--- src/rtl/bnn_img_pkg.sv ---
// Shared image geometry and streamer FSM encoding for the BNN image source.
package bnn_img_pkg;

  localparam int unsigned IMG_W     = 28;
  localparam int unsigned IMG_H     = 28;
  localparam int unsigned PIX_W     = 8;
  localparam int unsigned ADDR_W    = 10;
  localparam int unsigned FRAME_PIX = IMG_W * IMG_H;

  typedef enum logic [1:0] {
    ST_IDLE  = 2'd0,
    ST_FETCH = 2'd1,
    ST_DRAIN = 2'd2,
    ST_DONE  = 2'd3
  } strm_state_e;

endpackage

--- src/rtl/pixel_skid_fifo.sv ---
// Two-entry skid FIFO catching frame-buffer read data; head is registered.
module pixel_skid_fifo #(
  parameter int unsigned WIDTH = bnn_img_pkg::PIX_W
) (
  input  logic             clk,
  input  logic             rst_n,
  input  logic             push_i,
  input  logic [WIDTH-1:0] wdata_i,
  input  logic             pop_i,
  output logic [WIDTH-1:0] head_o,
  output logic [1:0]       count_o
);

  logic [WIDTH-1:0] head_q, head_d;
  logic [WIDTH-1:0] tail_q, tail_d;
  logic [1:0]       cnt_q, cnt_d;

  // Pop shifts tail into head; push lands in the first free slot after the pop.
  always_comb begin
    head_d = head_q;
    tail_d = tail_q;
    cnt_d  = cnt_q;
    if (pop_i && (cnt_q != 2'd0)) begin
      head_d = tail_q;
      cnt_d  = cnt_q - 2'd1;
    end
    if (push_i) begin
      if (cnt_d == 2'd0) begin
        head_d = wdata_i;
      end else begin
        tail_d = wdata_i;
      end
      cnt_d = cnt_d + 2'd1;
    end
  end

  // Storage and occupancy registers.
  always_ff @(posedge clk or negedge rst_n) begin
    if (!rst_n) begin
      head_q <= '0;
      tail_q <= '0;
      cnt_q  <= 2'd0;
    end else begin
      head_q <= head_d;
      tail_q <= tail_d;
      cnt_q  <= cnt_d;
    end
  end

  assign head_o  = head_q;
  assign count_o = cnt_q;

endmodule

--- src/rtl/pixel_streamer.sv ---
// Reads one frame from a 1-cycle-latency RAM in raster order and streams it
// out as valid/ready pixels with end-of-row / end-of-frame markers.
module pixel_streamer #(
  parameter int unsigned IMG_W  = bnn_img_pkg::IMG_W,
  parameter int unsigned IMG_H  = bnn_img_pkg::IMG_H,
  parameter int unsigned PIX_W  = bnn_img_pkg::PIX_W,
  parameter int unsigned ADDR_W = bnn_img_pkg::ADDR_W
) (
  input  logic              clk,
  input  logic              rst_n,
  input  logic              go,
  output logic              mem_rd_en,
  output logic [ADDR_W-1:0] mem_addr,
  input  logic [PIX_W-1:0]  mem_rdata,
  input  logic              out_ready,
  output logic              start,
  output logic [PIX_W-1:0]  din,
  output logic              state,
  output logic              eol,
  output logic              eof,
  output logic              done
);

  import bnn_img_pkg::*;

  localparam int unsigned FRAME = IMG_W * IMG_H;
  localparam int unsigned COL_W = (IMG_W > 1) ? $clog2(IMG_W) : 1;
  localparam int unsigned ROW_W = (IMG_H > 1) ? $clog2(IMG_H) : 1;

  localparam logic [ADDR_W-1:0] LAST_ADDR = ADDR_W'(FRAME - 1);
  localparam logic [COL_W-1:0]  LAST_COL  = COL_W'(IMG_W - 1);
  localparam logic [ROW_W-1:0]  LAST_ROW  = ROW_W'(IMG_H - 1);

  strm_state_e       fsm_q, fsm_d;
  logic [ADDR_W-1:0] addr_q, addr_d;
  logic              start_q, start_d;
  logic              done_q, done_d;
  logic              rd_pend_q;
  logic [COL_W-1:0]  col_q, col_d;
  logic [ROW_W-1:0]  row_q, row_d;

  logic              rd_en_c;
  logic [1:0]        fifo_cnt;
  logic [PIX_W-1:0]  fifo_head;
  logic              valid_c;
  logic              xfer_c;
  logic              eol_c;
  logic              eof_c;
  logic [2:0]        occ_after_c;
  logic              room_c;

  assign valid_c     = (fifo_cnt != 2'd0);
  assign xfer_c      = valid_c && out_ready;
  assign eol_c       = valid_c && (col_q == LAST_COL);
  assign eof_c       = eol_c && (row_q == LAST_ROW);
  // A read may issue if, after this cycle's pop, held + in-flight + it fit in 2.
  assign occ_after_c = 3'(fifo_cnt) + 3'(rd_pend_q) - 3'(xfer_c);
  assign room_c      = (occ_after_c < 3'd2);

  pixel_skid_fifo #(
    .WIDTH (PIX_W)
  ) u_fifo (
    .clk     (clk),
    .rst_n   (rst_n),
    .push_i  (rd_pend_q),
    .wdata_i (mem_rdata),
    .pop_i   (xfer_c),
    .head_o  (fifo_head),
    .count_o (fifo_cnt)
  );

  // Frame sequencing: address issue, frame start level and done pulse.
  always_comb begin
    fsm_d   = fsm_q;
    addr_d  = addr_q;
    start_d = start_q;
    done_d  = 1'b0;
    rd_en_c = 1'b0;
    case (fsm_q)
      ST_IDLE: begin
        if (go) begin
          fsm_d   = ST_FETCH;
          start_d = 1'b1;
          addr_d  = '0;
        end
      end
      ST_FETCH: begin
        if (room_c) begin
          rd_en_c = 1'b1;
          if (addr_q == LAST_ADDR) begin
            fsm_d = ST_DRAIN;
          end else begin
            addr_d = addr_q + ADDR_W'(1);
          end
        end
      end
      ST_DRAIN: begin
        if (xfer_c && eof_c) begin
          fsm_d  = ST_DONE;
          done_d = 1'b1;
        end
      end
      ST_DONE: begin
        fsm_d   = ST_IDLE;
        start_d = 1'b0;
      end
      default: fsm_d = ST_IDLE;
    endcase
  end

  // Raster position of the pixel at the FIFO head; advances on transfers only.
  always_comb begin
    col_d = col_q;
    row_d = row_q;
    if (xfer_c) begin
      if (col_q == LAST_COL) begin
        col_d = '0;
        row_d = (row_q == LAST_ROW) ? '0 : row_q + ROW_W'(1);
      end else begin
        col_d = col_q + COL_W'(1);
      end
    end
  end

  // State, counters and the read-in-flight flag.
  always_ff @(posedge clk or negedge rst_n) begin
    if (!rst_n) begin
      fsm_q     <= ST_IDLE;
      addr_q    <= '0;
      start_q   <= 1'b0;
      done_q    <= 1'b0;
      rd_pend_q <= 1'b0;
      col_q     <= '0;
      row_q     <= '0;
    end else begin
      fsm_q     <= fsm_d;
      addr_q    <= addr_d;
      start_q   <= start_d;
      done_q    <= done_d;
      rd_pend_q <= rd_en_c;
      col_q     <= col_d;
      row_q     <= row_d;
    end
  end

  assign mem_rd_en = rd_en_c;
  assign mem_addr  = addr_q;
  assign start     = start_q;
  assign done      = done_q;
  assign din       = fifo_head;
  assign state     = valid_c;
  assign eol       = eol_c;
  assign eof       = eof_c;

endmodule

--- config.mk ---
export PLATFORM = asap7
export DESIGN_NAME = pixel_streamer
export DESIGN_NICKNAME = d
export VERILOG_FILES = /design/src/rtl/bnn_img_pkg.sv /design/src/rtl/pixel_skid_fifo.sv /design/src/rtl/pixel_streamer.sv
export SDC_FILE = /design/constraint.sdc
export NUM_CORES = 1
export LEC_CHECK = 0
export ABC_AREA = 0
export BUFFER_PORTS_ARGS = -buffer_cell BUFx2_ASAP7_75t_R
export CORE_MARGIN = 0.5
export CORE_UTILIZATION = 55
export CORNER = TC
export CTS_CLUSTER_DIAMETER = 50
export DETAILED_ROUTE_END_ITERATION = 8
export GPL_TIMING_DRIVEN = 0
export PLACE_DENSITY = 0.78
export SLEW_MARGIN = 40
export SYNTH_ARGS = -nofsm -noshare
export SYNTH_HDL_FRONTEND = slang
export SYNTH_SLANG_ARGS = --single-unit
--- constraint.sdc ---
# times in ps, capacitances in fF
create_clock -name clk -period 478 [get_ports clk]
set_input_delay 23.9 -clock clk [delete_from_list [all_inputs] [get_ports clk]]
set_output_delay 23.9 -clock clk [all_outputs]
set_load 1 [all_outputs]
### After elaboration in Yosys (flattened, before gate mapping)

Cells that the tools add are included.

* add/sub/neg operators: 7
* order comparisons: 1
* equality and inequality tests: 11
* muxes and demuxes: 22
* bitwise logic cells: 1
* reductions and logical operators: 15

Operators by type and width (number)
* 2-to-1 mux 10 bit: 3
* 2-to-1 mux 8 bit: 3
* one-hot mux 10 bit (2 select lines): 1
* 2-to-1 mux 2 bit: 6
* adder 10 x 1 -> 10 bit (second input constant): 1
* adder 5 x 1 -> 5 bit (second input constant): 2
* equality test 10 bit (second input constant): 1
* equality test 5 bit (second input constant): 2
* 2-to-1 mux 5 bit: 2
* != test 2 bit (second input constant): 5
* one-hot mux 2 bit (4 select lines): 1
* AND reduction 4 bit: 2
* AND reduction 2 bit: 3
* nonzero test 2 bit: 3
* logical AND 1 bit: 5
* 2-to-1 mux 1 bit: 5
* equality test 2 bit (second input constant): 2
* zero test 2 bit: 2
* adder 2 x 1 -> 3 bit: 1
* less-than comparator 3 x 2 -> 1 bit (second input constant): 1
* subtractor 3 x 1 -> 3 bit: 1
* adder 2 x 1 -> 2 bit (second input constant): 1
* equality test 2 x 1 -> 1 bit (second input constant): 1
* one-hot mux 1 bit (2 select lines): 1
* 2 further kinds: 2

* register bits: 43
* input port bits: 12
* output and inout port bits: 24

### Logic depth before layout (Yosys ltp)

Gate-level depths: netlist of the first run.

* word-level depth: 7
* depth in mapped cells: 6

### Cells and area by module

Synthesis of the first run repeated with hierarchy kept, for this count alone.

* cell total of the unflattened synthesis: 232
* area total of the unflattened synthesis: 34.205 sq um

By module, submodules not included
* pixel_streamer: times used 1, cells each 144, area each 20.704 sq um
* pixel_skid_fifo: times used 1, cells each 88, area each 13.501 sq um

### Worst setup path after synthesis of the first run

Ideal clock, no wire load.

* path kind: register to register
* from: register addr_q[0], in the netlist mem_addr[0]
* to: register addr_q[1], in the netlist mem_addr[1]
* library setup time: 21.8 ps
* data arrival time: 257.3 ps
* required time: 456.2 ps
* path slack: 198.9 ps
* cell stages (with the launch flop): 6
* period minus slack after synthesis: 279.1 ps
* cell sequence: DFFASRHQNx1 > NOR3x1 > AND5x1 > AOI211x1 > OAI21x1 > AO221x1

* cells in the longest elaborated chain, start to end: 4
* elaborated cells between the ends (all ways): 7

Ends and longest elaborated chain
* start: declaration: line pixel_streamer.sv:35 `logic [ADDR_W-1:0] addr_q, addr_d;`
* start signal: assignment: line pixel_streamer.sv:137 `addr_q <= addr_d;`
* adder 10 x 1 -> 10 bit: line pixel_streamer.sv:93 `addr_d = addr_q + ADDR_W'(1);`
* 2-to-1 mux 10 bit: line pixel_streamer.sv:90 `if (addr_q == LAST_ADDR) begin`
* 2-to-1 mux 10 bit: line pixel_streamer.sv:88 `if (room_c) begin`
* one-hot mux 10 bit (2 select lines): line pixel_streamer.sv:79 `case (fsm_q)`

Several ways; a longest one is shown, not always the timed one. The select of a mux whose other input is x is not followed.
A chain may end at the register's enable or synchronous reset.

### Final worst setup path of the first run

* from: register col_q[2]
* to: output eof

* cells in the longest elaborated chain, start to end: 3

Ends and longest elaborated chain
* start: declaration: line pixel_streamer.sv:39 `logic [COL_W-1:0] col_q, col_d;`
* start signal: assignment: line pixel_streamer.sv:141 `col_q <= col_d;`
* equality test 5 bit: line pixel_streamer.sv:54 `assign eol_c = valid_c && (col_q == LAST_COL);`
* logical AND 1 bit: line pixel_streamer.sv:54
* logical AND 1 bit: line pixel_streamer.sv:55 `assign eof_c = eol_c && (row_q == LAST_ROW);`
* end: declaration: line pixel_streamer.sv:20 `output logic eof,`

No other way between the ends.

==> results of run 1 <==
==> registers in the layout, summed over array words and instances (netlist names), 2 cells and up <==
register and count:
col_q 5, fsm_q 2, u_fifo.count_o 2, u_fifo.tail_q 8, u_fifo.head_o 8, mem_addr 10, row_q 5
==> area by class of cell <==
type                            instances  area [µm²]  share of cell area, %
Sequential cell                        43        16.3                   39.1
Multi-Input combinational cell        141        14.2                   34.2
Timing Repair Buffer                   59        4.56                   11.0
Tie cell                               43        1.88                   4.51
Inverter                               39        1.74                   4.16
Tap cell                               56        1.63                   3.92
Clock buffer                            8       0.714                   1.71
Buffer                                  8       0.598                   1.43
==> kinds of logic (layout without fill, tap and decap cells) <==
logic type      Yosys count  count (layout)  share of synthesized area [%]
compound gates           72              72                           22.7
simple gates             65              65                           18.6
buf+inv                  47             114                           7.09
flops                    43              43                           49.5
xor+xnor                  4               4                           1.95
other cells               1              43                          0.133
==> metrics by stage <==
stage	util, %	instance area, µm²
2_1_floorplan	-	34.8
3_3_place_gp	67.2	38.9
3_5_place_dp	67.2	38.9
4_1_cts	69.9	40.5
5_1_grt	71.9	41.7
6_report	71.9	41.7
==> layout by cell type, fill, tap and decap left out, types with 8 or more instances in the layout <==
master / synthesis / layout
NOR2x1: 17 / 17
TIEHIx1: 1 / 43
OA211x2: 12 / 12
AND2x2: 8 / 8
INVx1: 37 / 37
BUFx2: 7 / 71
DFFASRHQNx1: 43 / 43
AND3x1: 9 / 9
OA21x2: 8 / 8
AO21x1: 37 / 37
==> Yosys cell counts <==
cell type and n:
DFFASRHQNx1 43, AO21x1 37, INVx1 37, NOR2x1 17, OA211x2 12, AND3x1 9
AND2x2 8, OA21x2 8, AO221x1 7, BUFx2 7, NAND2x1 7, OAI21x1 7
OR4x1 5, OR3x1 4, OR5x1 4, XOR2x2 4, AND4x1 3, AND5x1 3
OR2x2 3, INVx2 2, AOI211x1 1, BUFx3 1, NOR2x2 1, NOR3x1 1
TIEHIx1 1
==> routing by layer <==
| metal | GRT usage [%] | vias up | share of wire, % |
|---|---|---|---|
| M7 | 0 | - | 0 |
| M4 | 2.69 | 33 | 7.8 |
| M6 | 0 | 0 | 0 |
| M5 | 2.92 | 0 | 3.2 |
| M1 | - | 970 | - |
| M2 | 21.7 | 1356 | 36 |
| M3 | 19.0 | 150 | 53 |
==> final timing paths <==
kind	from	endpoint	slack, ps	depth (start not counted)
hold reg to reg	col_q[1]	col_q[1]	74	1
hold / removal	go	start	9	3
setup / recovery	col_q[2]	eof	154	6
min in group asynchronous	rst_n	mem_addr[8]	10	4
max in group asynchronous	rst_n	u_fifo.head_o[5]	431	4
setup reg to reg	mem_addr[0]	mem_addr[4]	158	5
==> worst max-delay path, cell delays in order (launching register included) <==
cell         delay (ps)
DFFASRHQNx1          84
INVx1                18
OR5x1                47
BUFx2                29
OR4x1                40
INVx1                 9
BUFx2                18
==> power breakdown <==
| part | internal (mW) | total, mW | switching (mW) |
|---|---|---|---|
| Sequential | 0.165 | 0.206 | 0.0403 |
| Combinational | 0.132 | 0.254 | 0.122 |
| Clock | 0.0235 | 0.0561 | 0.0326 |
==> repair_timing <==
item | in CTS | in global routing
gates resized for setup | 0 | 0
endpoints found under the hold margin | 16 | 22
hold buffers | 12 | 10
setup buffers | 0 | 0
==> impl_summary.md, run 1 <==
Route
For this run, design rule violations remaining after detail routing come to 0. The detailed router finished its first iteration with 44 violations. The routed length per instance is 1.48 µm.

The detailed router put a total of 210 µm of wire on M2. In the detailed route, the total length drawn on M3 is 309 µm. The number of nets with antenna violations after routing is 0. Wire segments on M4 add up to about 46 µm in the final route.

Using the TritonRoute via totals, the vias-per-cell ratio works out to ~6.3. The post-detailed-routing wire length is about 590 µm. The number of iterations in the first detailed-routing pass is 4. Across all layers, the routed design uses 2509 vias.

Placement
The worst slack at placement is 165 ps. During placement, the flow inserted port buffers numbering 35. After detailed placement, the design holds a cell count of 365.

Summed over all nets, the half-perimeter wirelength after detailed placement is between 300 and 400 µm. The congestion estimate from routability-driven global placement came to approximately 0.56.

Worst setup path
The signal arrival time at the worst endpoint is 301 ps. The worst setup path is captured at an output port. The data required time at the worst endpoint is 454 ps. The critical setup path kind is reg2out. Along the worst path, the maximum fanout reaches 7. The worst setup path is launched from a register.

Finish
Compared with the post-synthesis result, the final layout area differs by 26.6%. Counting the fill cells in the layout gives 329. The number of antenna diodes in the final layout is 0.

The non-filler instance count after layout is approximately 400. The number of nets in the layout is between 300 and 400. Of the cells placed in the final design, the portion with a size suffix greater than 1 is 33.1%.

Clocking
The longest clock path from root to sink contains 2 buffers. The clock-pin slew on the worst setup and hold paths is 37 ps. The level count of the clock H-tree is 2. The insertion delay of the later-clocked pin in the worst-skew pair is 55 ps.

The clock drives 43 sinks. The tree is rooted in a BUFx2. The number of buffers created by CTS is 5. TritonCTS built the clock tree.

Floorplan
The count of pins on the block boundary is 36. The core area is 58.0 µm². The area of the die is around 76 µm². Once the floorplan was initialized, standard cells occupied approximately 57% of the core.

The die boundary height is 8.74 µm. The chip width is about 8.7 µm. The initialized floorplan defines 28 standard-cell rows.

Pwr
IR analysis of the VDD net gives a maximum drop of 2.62 mV. The power density relative to cell area is between 10000 and 15000 mW/mm². The analysis attributes to cell leakage a power of 27.0 nW. Summing internal, switching and leakage power gives 0.516 mW.

Timing
The slew at the pin with the worst max-slew slack is 99.2 ps. The smallest setup slack after layout is 154 ps. The worst path in the final design needs a cycle of 324 ps, including I/O delays and setup. The final count of negative-setup-slack endpoints is 0. Based on the critical path, the design can be clocked at up to about 3100 MHz.

The final-report max-slew violation count is 0. Setup repair after global routing left no endpoint under its margin. Dividing the final minimum period by the clock period gives 67.9%. The tightest hold path in the finished design has a slack of 9.39 ps. On the final layout, the worst clock skew is around 6.6 ps. The number of endpoints with negative hold slack in the final report was 0. The total negative slack for setup checks is 0 ps. The relative max-transition margin is 69.0%.

Global routing
In the global route stage, overall resource usage came out at 9.42%. The first global-routing pass estimated approximately 940 µm of wire. The via count of the first global-routing pass was between 2000 and 2500. Entering global routing, the biggest net connects 44 pins. For this run the aggregate overflow at the end of global routing stands at 0.

Logic synthesis
DFFASRHQNx1 takes more of the synthesized area than any other cell. The synthesized area divided by synthesized cell count is 0.142 µm². Counting flops and latches in the post-synthesis netlist gives 43. The share of synthesized area occupied by flip-flops and latches is 49.5%. Synthesis produced a netlist whose cell count is 232. The unique cell type count in the Yosys netlist is 25. The area share of the leading cell type in the synthesized netlist is 49.5%. For this run, the number of Yosys warnings is 1. The synthesized area is ~33 µm². Yosys attributes the largest share of cell area to DFFASRHQNx1 (50%), AO21x1 (9.8%), INVx1 (4.9%).

Run
The max capacitance violation total is 0.

Min path
The worst hold path belongs to the class in2reg.

Outcome
The run finished with clean final reports.
(Power assumes the default switching activity.)
==> run 2, diff against run 1 <==
CORE_UTILIZATION = 52   (was 55)
clock period = 290 ps   (was 478 ps; I/O delays follow)
==> run 2 against run 1 <==
Net effect:
- power grew 72%
- register-to-register slack got worse by 150 ps
- non-clock buffer count up 16
- sequential share of layout area decreased by 1.2 points
- die area grew 5.1%
- utilization decreased by 2.2 points
- final cell count rose by 4.3%
- design area increased by 3.2%
- flip-flop and latch count stayed put
- wire length grew 2.4%
- first-iteration DRC count down 18%
==> impl_summary.md, run 2 (synthesis results as in run 1) <==
Timing
The slew at the pin with the worst max-slew slack is 79.3 ps (-19.9 ps). The setup clock skew after layout is 6.38 ps (-0.206 ps). The final count of negative-setup-slack endpoints is 0 (unchanged). Based on the critical path, the design can be clocked at up to 3540 MHz. The final period utilization is 97.5%. The number of endpoints with negative hold slack in the final report is 0 (unchanged). The relative max-transition margin is 75.2% (+6.2 points). The final-report max-slew violation count was 0 (unchanged). The final critical-path required period is 283 ps. The smallest setup slack after layout is 7.29 ps (-146 ps). Setup repair after global routing could not meet its margin everywhere.

Finish
The fill cell total of the finished layout is 309 (-6.1%). The most common library cell in the layout ignoring fill and taps is BUFx2. The antenna cell count is 0 (unchanged). The final core area utilization was 69.7% (-2.2 points). The flip-flop and latch area is 16.3 µm² (unchanged). The layout overhead on the synthesized area is 30.6%. The number of nets in the layout is 368 (+4.5%).

The top cell types in the final layout, fill and taps aside, are BUFx2 (68), DFFASRHQNx1 (43), TIEHIx1 (43), INVx1 (37), AO21x1 (37). The share of cells above drive strength 1 was 36.0% (+2.8 points). The number of flip-flops in the largest register is 10 (unchanged). The area of the multi-input gates is 14.2 µm² (unchanged). The cell area after layout came to 43.0 µm² (+3.2%).

Worst setup path
Traced cell by cell, the critical path runs through BUFx3, AO21x1, NAND2x1, AOI211x1, OAI21x1, BUFx6f, AO221x1. The largest driver fanout on the critical path is 9 (+2). The worst register-to-register path begins at u_fifo.count_o[0]. The worst setup path is of the reg2reg kind.

The top cell family by delay on the critical path is compound AO/OA/AOI/OAI gates. The critical path starts at u_fifo.count_o[0]. The worst setup path is launched from a register. The cell with the biggest individual delay on the critical path is DFFASRHQNx1. The signal arrival time at the worst endpoint is 318 ps (+17 ps). The data required time at the worst endpoint is 325 ps (-129 ps). The number of buffers and inverters on the critical path is 2 (-2). The maximum single-stage delay on the critical path came to 82 ps (about the same). STA classifies the critical path endpoint as a register.

Floorplan
The area of the die is 80.2 µm² (+5.1%). The placement row count was 29 (+3.6%). The count of pins on the block boundary is 36 (unchanged). The chip width is 8.96 µm (+2.5%).

The core area was 61.7 µm² (+6.5%). The initial standard-cell utilization of the core is 53.3% (-3.5 points). The die boundary height was 8.96 µm (+2.5%).

Global routing
The total global-route track usage is 9.42% (about the same). The global-route wire length before repair is 955 µm (+1.4%). The via count of the first global-routing pass was 2297 (+2.8%).

The maximum number of pins on one net before global-route repair was 44 (unchanged). The remaining global-route overflow came to 0 (unchanged).

Route
The total DRC errors in the routed layout is 0 (unchanged). The number of iterations in the first detailed-routing pass is 3 (-1). The ratio of routed vias to standard cells is 6.19 (-2.1%). The number of nets with antenna violations after routing was 0 (unchanged). The initial DRC count is 36 (-18%). The total number of vias is 2561 (+2.1%). The routed length per instance was 1.45 µm (-1.8%).

The post-detailed-routing wire length is 600 µm (+2.4%).

Min path
The type of the most critical hold path is in2async.

Placement
The routability congestion estimate from global placement was 0.532 (-4.3%). The number of buffers inserted by port buffering is 35 (unchanged). The worst slack at placement is -22.7 ps (-187 ps). The placed instance area came to 39.0 µm² (+0.15%).

The placed wire-length estimate after detailed placement is 392 µm (-1.1%).

Run
The max capacitance violation total is 0 (unchanged).

Pwr
The power density relative to cell area came to 20600 mW/mm² (+67%). The overall power is 0.888 mW (+72%). The maximum VDD drop came to 6.03 mV (+130%).

The leakage power of the design is 28.8 nW (+6.6%).

Clocking
The maximum buffer depth of the clock tree came to 2 (unchanged). The number of buffers created by CTS is 5 (unchanged). The count of instances resized after the clock tree is built is 0 (unchanged). The insertion delay of the later-clocked pin in the worst-skew pair is 54 ps (about the same). The clock-pin slew on the worst setup and hold paths is 38 ps (+2 ps).

The number of clock sinks seen by CTS was 43 (unchanged). The level count of the clock H-tree is 2 (unchanged). The tree is rooted in a BUFx2. The TritonCTS clock tree is done.

Outcome
The flow ran to the end, and the final reports show no timing, DRC or antenna violations.
==> run 2: changes by cell type in the layout (fill, tap and decap cells not counted) <==
cell	before	now
BUFx6f	0	3
BUFx10	3	1
BUFx2	71	68
BUFx3	1	17
INVx3	0	1
==> run 2: routing by layer <==
layer	global-route usage, %	vias up	wire, µm
M1	-	1001	-
M2	21.9	1380	225
M3	19.1	148	306
M4	2.73	32	48
M5	2.41	0	19
M6	0	0	0
M7	0	-	0
==> run 2: layout make-up <==
cell class                 count  share of cell area, %
buffer                         7                   1.22
timing repair buffer          76                   14.2
inverter                      39                   4.03
sequential                    43                   37.9
clock inverter                 1                  0.169
multi-input combinational    141                   33.1
tie                           43                   4.37
clock buffer                   6                   1.02
tap                           58                   3.93
==> run 2: power breakdown <==
| group | switching [mW] | internal [mW] | total, mW |
|---|---|---|---|
| clock network | 0.0532 | 0.0225 | 0.0757 |
| registers | 0.0569 | 0.273 | 0.329 |
| logic | 0.222 | 0.260 | 0.483 |
==> run 2: per-stage QoR <==
| step | instances | hold slack, ps | setup TNS (ps) |
|---|---|---|---|
| finish | 414 | 6.57 | 0 |
| floorplan | 274 | -6.66 | 0 |
| global route | 414 | 5.85 | -8.71 |
| detailed placement | 367 | 40.8 | -165 |
| global placement | 367 | 40.6 | -129 |
| CTS | 402 | 7.78 | 0 |
==> run 2: timing repair <==
| action | in CTS | in global routing |
|---|---|---|
| pin swaps | 3 | 3 |
| setup buffers | 10 | 8 |
| endpoints found under the hold margin | 61 | 14 |
| hold buffers | 19 | 2 |
| setup endpoints to repair | 12 | 14 |
==> run 2: final timing paths <==
path / to / cells past startpoint / slack (ps)
max in group asynchronous: u_fifo.tail_q[3] / 6 / 188
min in group clk: u_fifo.head_o[3] / 4 / 9
worst min register to register: col_q[0] / 1 / 74
worst max-delay path: mem_addr[7] / 7 / 7
worst max register to register: mem_addr[7] / 7 / 7
worst min-delay path: mem_addr[9] / 4 / 7
==> run 2: worst min-delay path, cell delays in order <==
cell,delay [ps]
BUFx2,13
BUFx2,16
BUFx2,16
BUFx2,38
==> run 3, diff against run 2 <==
==> constraint.sdc (replaced) <==
# times in ps, capacitances in fF
create_clock -name clk -period 290 [get_ports clk]
set_input_delay 14.5 -clock clk [delete_from_list [all_inputs] [get_ports clk]]
set_output_delay 14.5 -clock clk [all_outputs]
set_load 5 [all_outputs]
==> run 3 against run 2 <==
Net effect:
- design area up 0.27%
- setup slack worse by 0.97 ps
- maximum frequency down 0.34%
- worst hold slack worse by 0.36 ps
- combinational power up 13%
- via count down 0.62%
- power up 7.2%
- critical path type is now reg2out
- largest power group unchanged
==> impl_summary.md, run 3 (synthesis results as in run 1) <==
Global routing
The remaining global-route overflow came to 0 (unchanged). The maximum number of pins on one net before global-route repair came to 44 (unchanged). The total global-route track usage is 9.42% (unchanged). The via count of the first global-routing pass is 2297 (unchanged).

The global-route wire length before repair is 955 µm (unchanged).

Clocking
TritonCTS built the clock tree. The level count of the clock H-tree is 2 (unchanged). The number of clock sinks seen by CTS is 43 (unchanged). CTS placed an instance of BUFx2 at the clock tree root.

The clock-pin slew on the worst setup and hold paths came to 39 ps (about the same). The insertion delay of the later-clocked pin in the worst-skew pair is 55 ps (about the same). The maximum buffer depth of the clock tree is 2 (unchanged). The number of buffers created by CTS was 5 (unchanged).

Finish
The share of cells above drive strength 1 is 36.2% (+0.28 points). The fill cell total of the finished layout is 308 (-0.32%). The top cell types in the final layout, fill and taps aside, are BUFx2 (65), DFFASRHQNx1 (43), TIEHIx1 (43), AO21x1 (37), INVx1 (36).

The area of the multi-input gates is 14.3 µm² (+0.41%). The flip-flop and latch area is 16.3 µm² (unchanged). The final core area utilization was 69.9% (+0.19 points). The number of nets in the layout came to 368 (unchanged). The layout overhead on the synthesized area is 31.0%. The number of flip-flops in the largest register was 10 (unchanged). The antenna cell count is 0 (unchanged). The library cell used most frequently in the layout, excluding fill and tap cells, is BUFx2.

Timing
The final critical-path required period is 284 ps (+0.966 ps). Setup repair after global routing could not meet its margin everywhere. The peak clock frequency supported by timing is 3530 MHz (-0.34%). The relative max-transition margin is 75.4% (+0.17 points).

The final-report max-slew violation count is 0 (unchanged). The worst-case hold slack is 6.21 ps (-0.362 ps). The slew at the pin with the worst max-slew slack is 78.8 ps (-0.535 ps). The final count of negative-setup-slack endpoints is 0 (unchanged).

The setup clock skew after layout is 6.33 ps (-0.0521 ps). The final period utilization was 97.8% (+0.33 points). The number of endpoints with negative hold slack in the final report is 0 (unchanged).

Worst setup path
The maximum single-stage delay on the critical path was 63 ps (-19 ps). The signal arrival time at the worst endpoint came to 269 ps (-49 ps). The data required time at the worst endpoint is 276 ps (-49 ps). The largest driver fanout on the critical path is 3 (-6). The worst setup path is captured at an output port. The logic depth of the worst setup path including buffers came to 5 (-2). The kind of cell with the highest combined delay along the critical path is simple AND/OR/NAND/NOR gates. The critical path is of the reg2out type. The kind of launch point of the worst setup path is a register. The path depth of the worst reg2reg path is 6 (-1).

The most prevalent standard cell on the critical path is BUFx3. Walking the worst path, the cells encountered are BUFx3, OR5x1, OR4x1, INVx1, BUFx3. The slowest stage of the critical path belongs to the cell DFFASRHQNx1. The number of buffers and inverters on the critical path is 3 (+1).

Floorplan
The chip width came to 8.96 µm (unchanged). The count of pins on the block boundary came to 36 (unchanged). The area of the die came to 80.2 µm² (unchanged). The die boundary height was 8.96 µm (unchanged). The core area was 61.7 µm² (unchanged). The initial standard-cell utilization of the core is 53.3% (unchanged). The placement row count was 29 (unchanged).

Route
The post-detailed-routing wire length came to 600 µm (unchanged). The total number of vias is 2545 (-0.62%). The ratio of routed vias to standard cells is 6.15 (-0.62%). The initial DRC count is 40 (+11%). The number of nets with antenna violations after routing came to 0 (unchanged).

The routed length per instance is 1.45 µm (unchanged). The total DRC errors in the routed layout came to 0 (unchanged). The number of iterations in the first detailed-routing pass came to 2 (-1).

Placement
The routability congestion estimate from global placement is 0.532 (unchanged). The number of buffers inserted by port buffering came to 35 (unchanged). The placed wire-length estimate after detailed placement is 392 µm (unchanged).

Outcome
The flow ran to the end, and the final reports show no timing, DRC or antenna violations.

Min path
In this run the worst hold path is classified as in2async.

Pwr
The maximum VDD drop is 6.08 mV (+0.87%). The power density relative to cell area came to 22100 mW/mm² (+6.9%). The leakage power of the design is 29.1 nW (+1.1%).

The overall power is 0.951 mW (+7.2%).

Run
The max capacitance violation total came to 0 (unchanged).
[run 3: cell count changes in the layout (fill, tap and decap cells not counted)]
cell	previous run	this run
AND2x2	8	7
AND2x4	0	1
BUFx2	68	65
BUFx3	17	20
INVx1	37	36
INVx2	2	3
[run 3: power breakdown]
group,total [mW],leakage (nW),switching [mW],internal (mW)
sequential,0.331,7.45,0.0582,0.273
combinational,0.545,21.1,0.281,0.264
clock,0.0760,0.486,0.0536,0.0225
total,0.951,29.1,0.393,0.559
[run 3: what timing repair did]
| action | in CTS | in global routing |
|---|---|---|
| pin swaps | 3 | 5 |
| setup buffers | 10 | 8 |
| setup endpoints to repair | 12 | 16 |
| endpoints found under the hold margin | 61 | 14 |
| hold buffers | 19 | 2 |
| resized for setup | 1 | 4 |
[run 3: routing by layer]
metal / track usage [%] / vias to the layer above / routed length, µm
M4: 2.73 / 23 / 49
M7: 0 / - / 0
M3: 19.1 / 141 / 310
M6: 0 / 0 / 0
M2: 21.9 / 1380 / 225
M1: - / 1001 / -
M5: 2.41 / 0 / 14
[run 3: tightest hold or removal path, cell delays in order]
cell,delay (ps)
BUFx2,13
BUFx2,16
BUFx2,16
BUFx2,38
[run 3: final timing paths]
kind                                        start               end  slack (ps)
min in group clk                     mem_rdata[3]  u_fifo.head_o[3]           8
worst max-delay path                     col_q[3]               eof           6
worst max register to register  u_fifo.count_o[0]          row_q[3]           9
max in group asynchronous                   rst_n  u_fifo.tail_q[3]         189
worst min register to register           col_q[0]          col_q[0]          74
worst min-delay path                        rst_n       mem_addr[9]           6
[run 3: layout make-up]
cell class | instances | area share (%)
sequential | 43 | 37.8
buffer | 7 | 1.28
multi-input combinational | 141 | 33.2
tie | 43 | 4.36
tap | 58 | 3.92
clock inverter | 1 | 0.169
timing repair buffer | 76 | 14.2
clock buffer | 6 | 1.01
inverter | 39 | 4.06
[run 3: through the flow]
stage | area, µm² | std cells | setup slack (ps) | TNS [ps]
2_1_floorplan | 34.8 | 274 | 10.3 | 0
3_3_place_gp | 39.0 | 367 | -20.2 | -129
3_5_place_dp | 39.0 | 367 | -22.7 | -165
4_1_cts | 41.8 | 402 | 0.683 | 0
5_1_grt | 43.1 | 414 | -1.90 | -1.90
6_report | 43.1 | 414 | 6.32 | 0
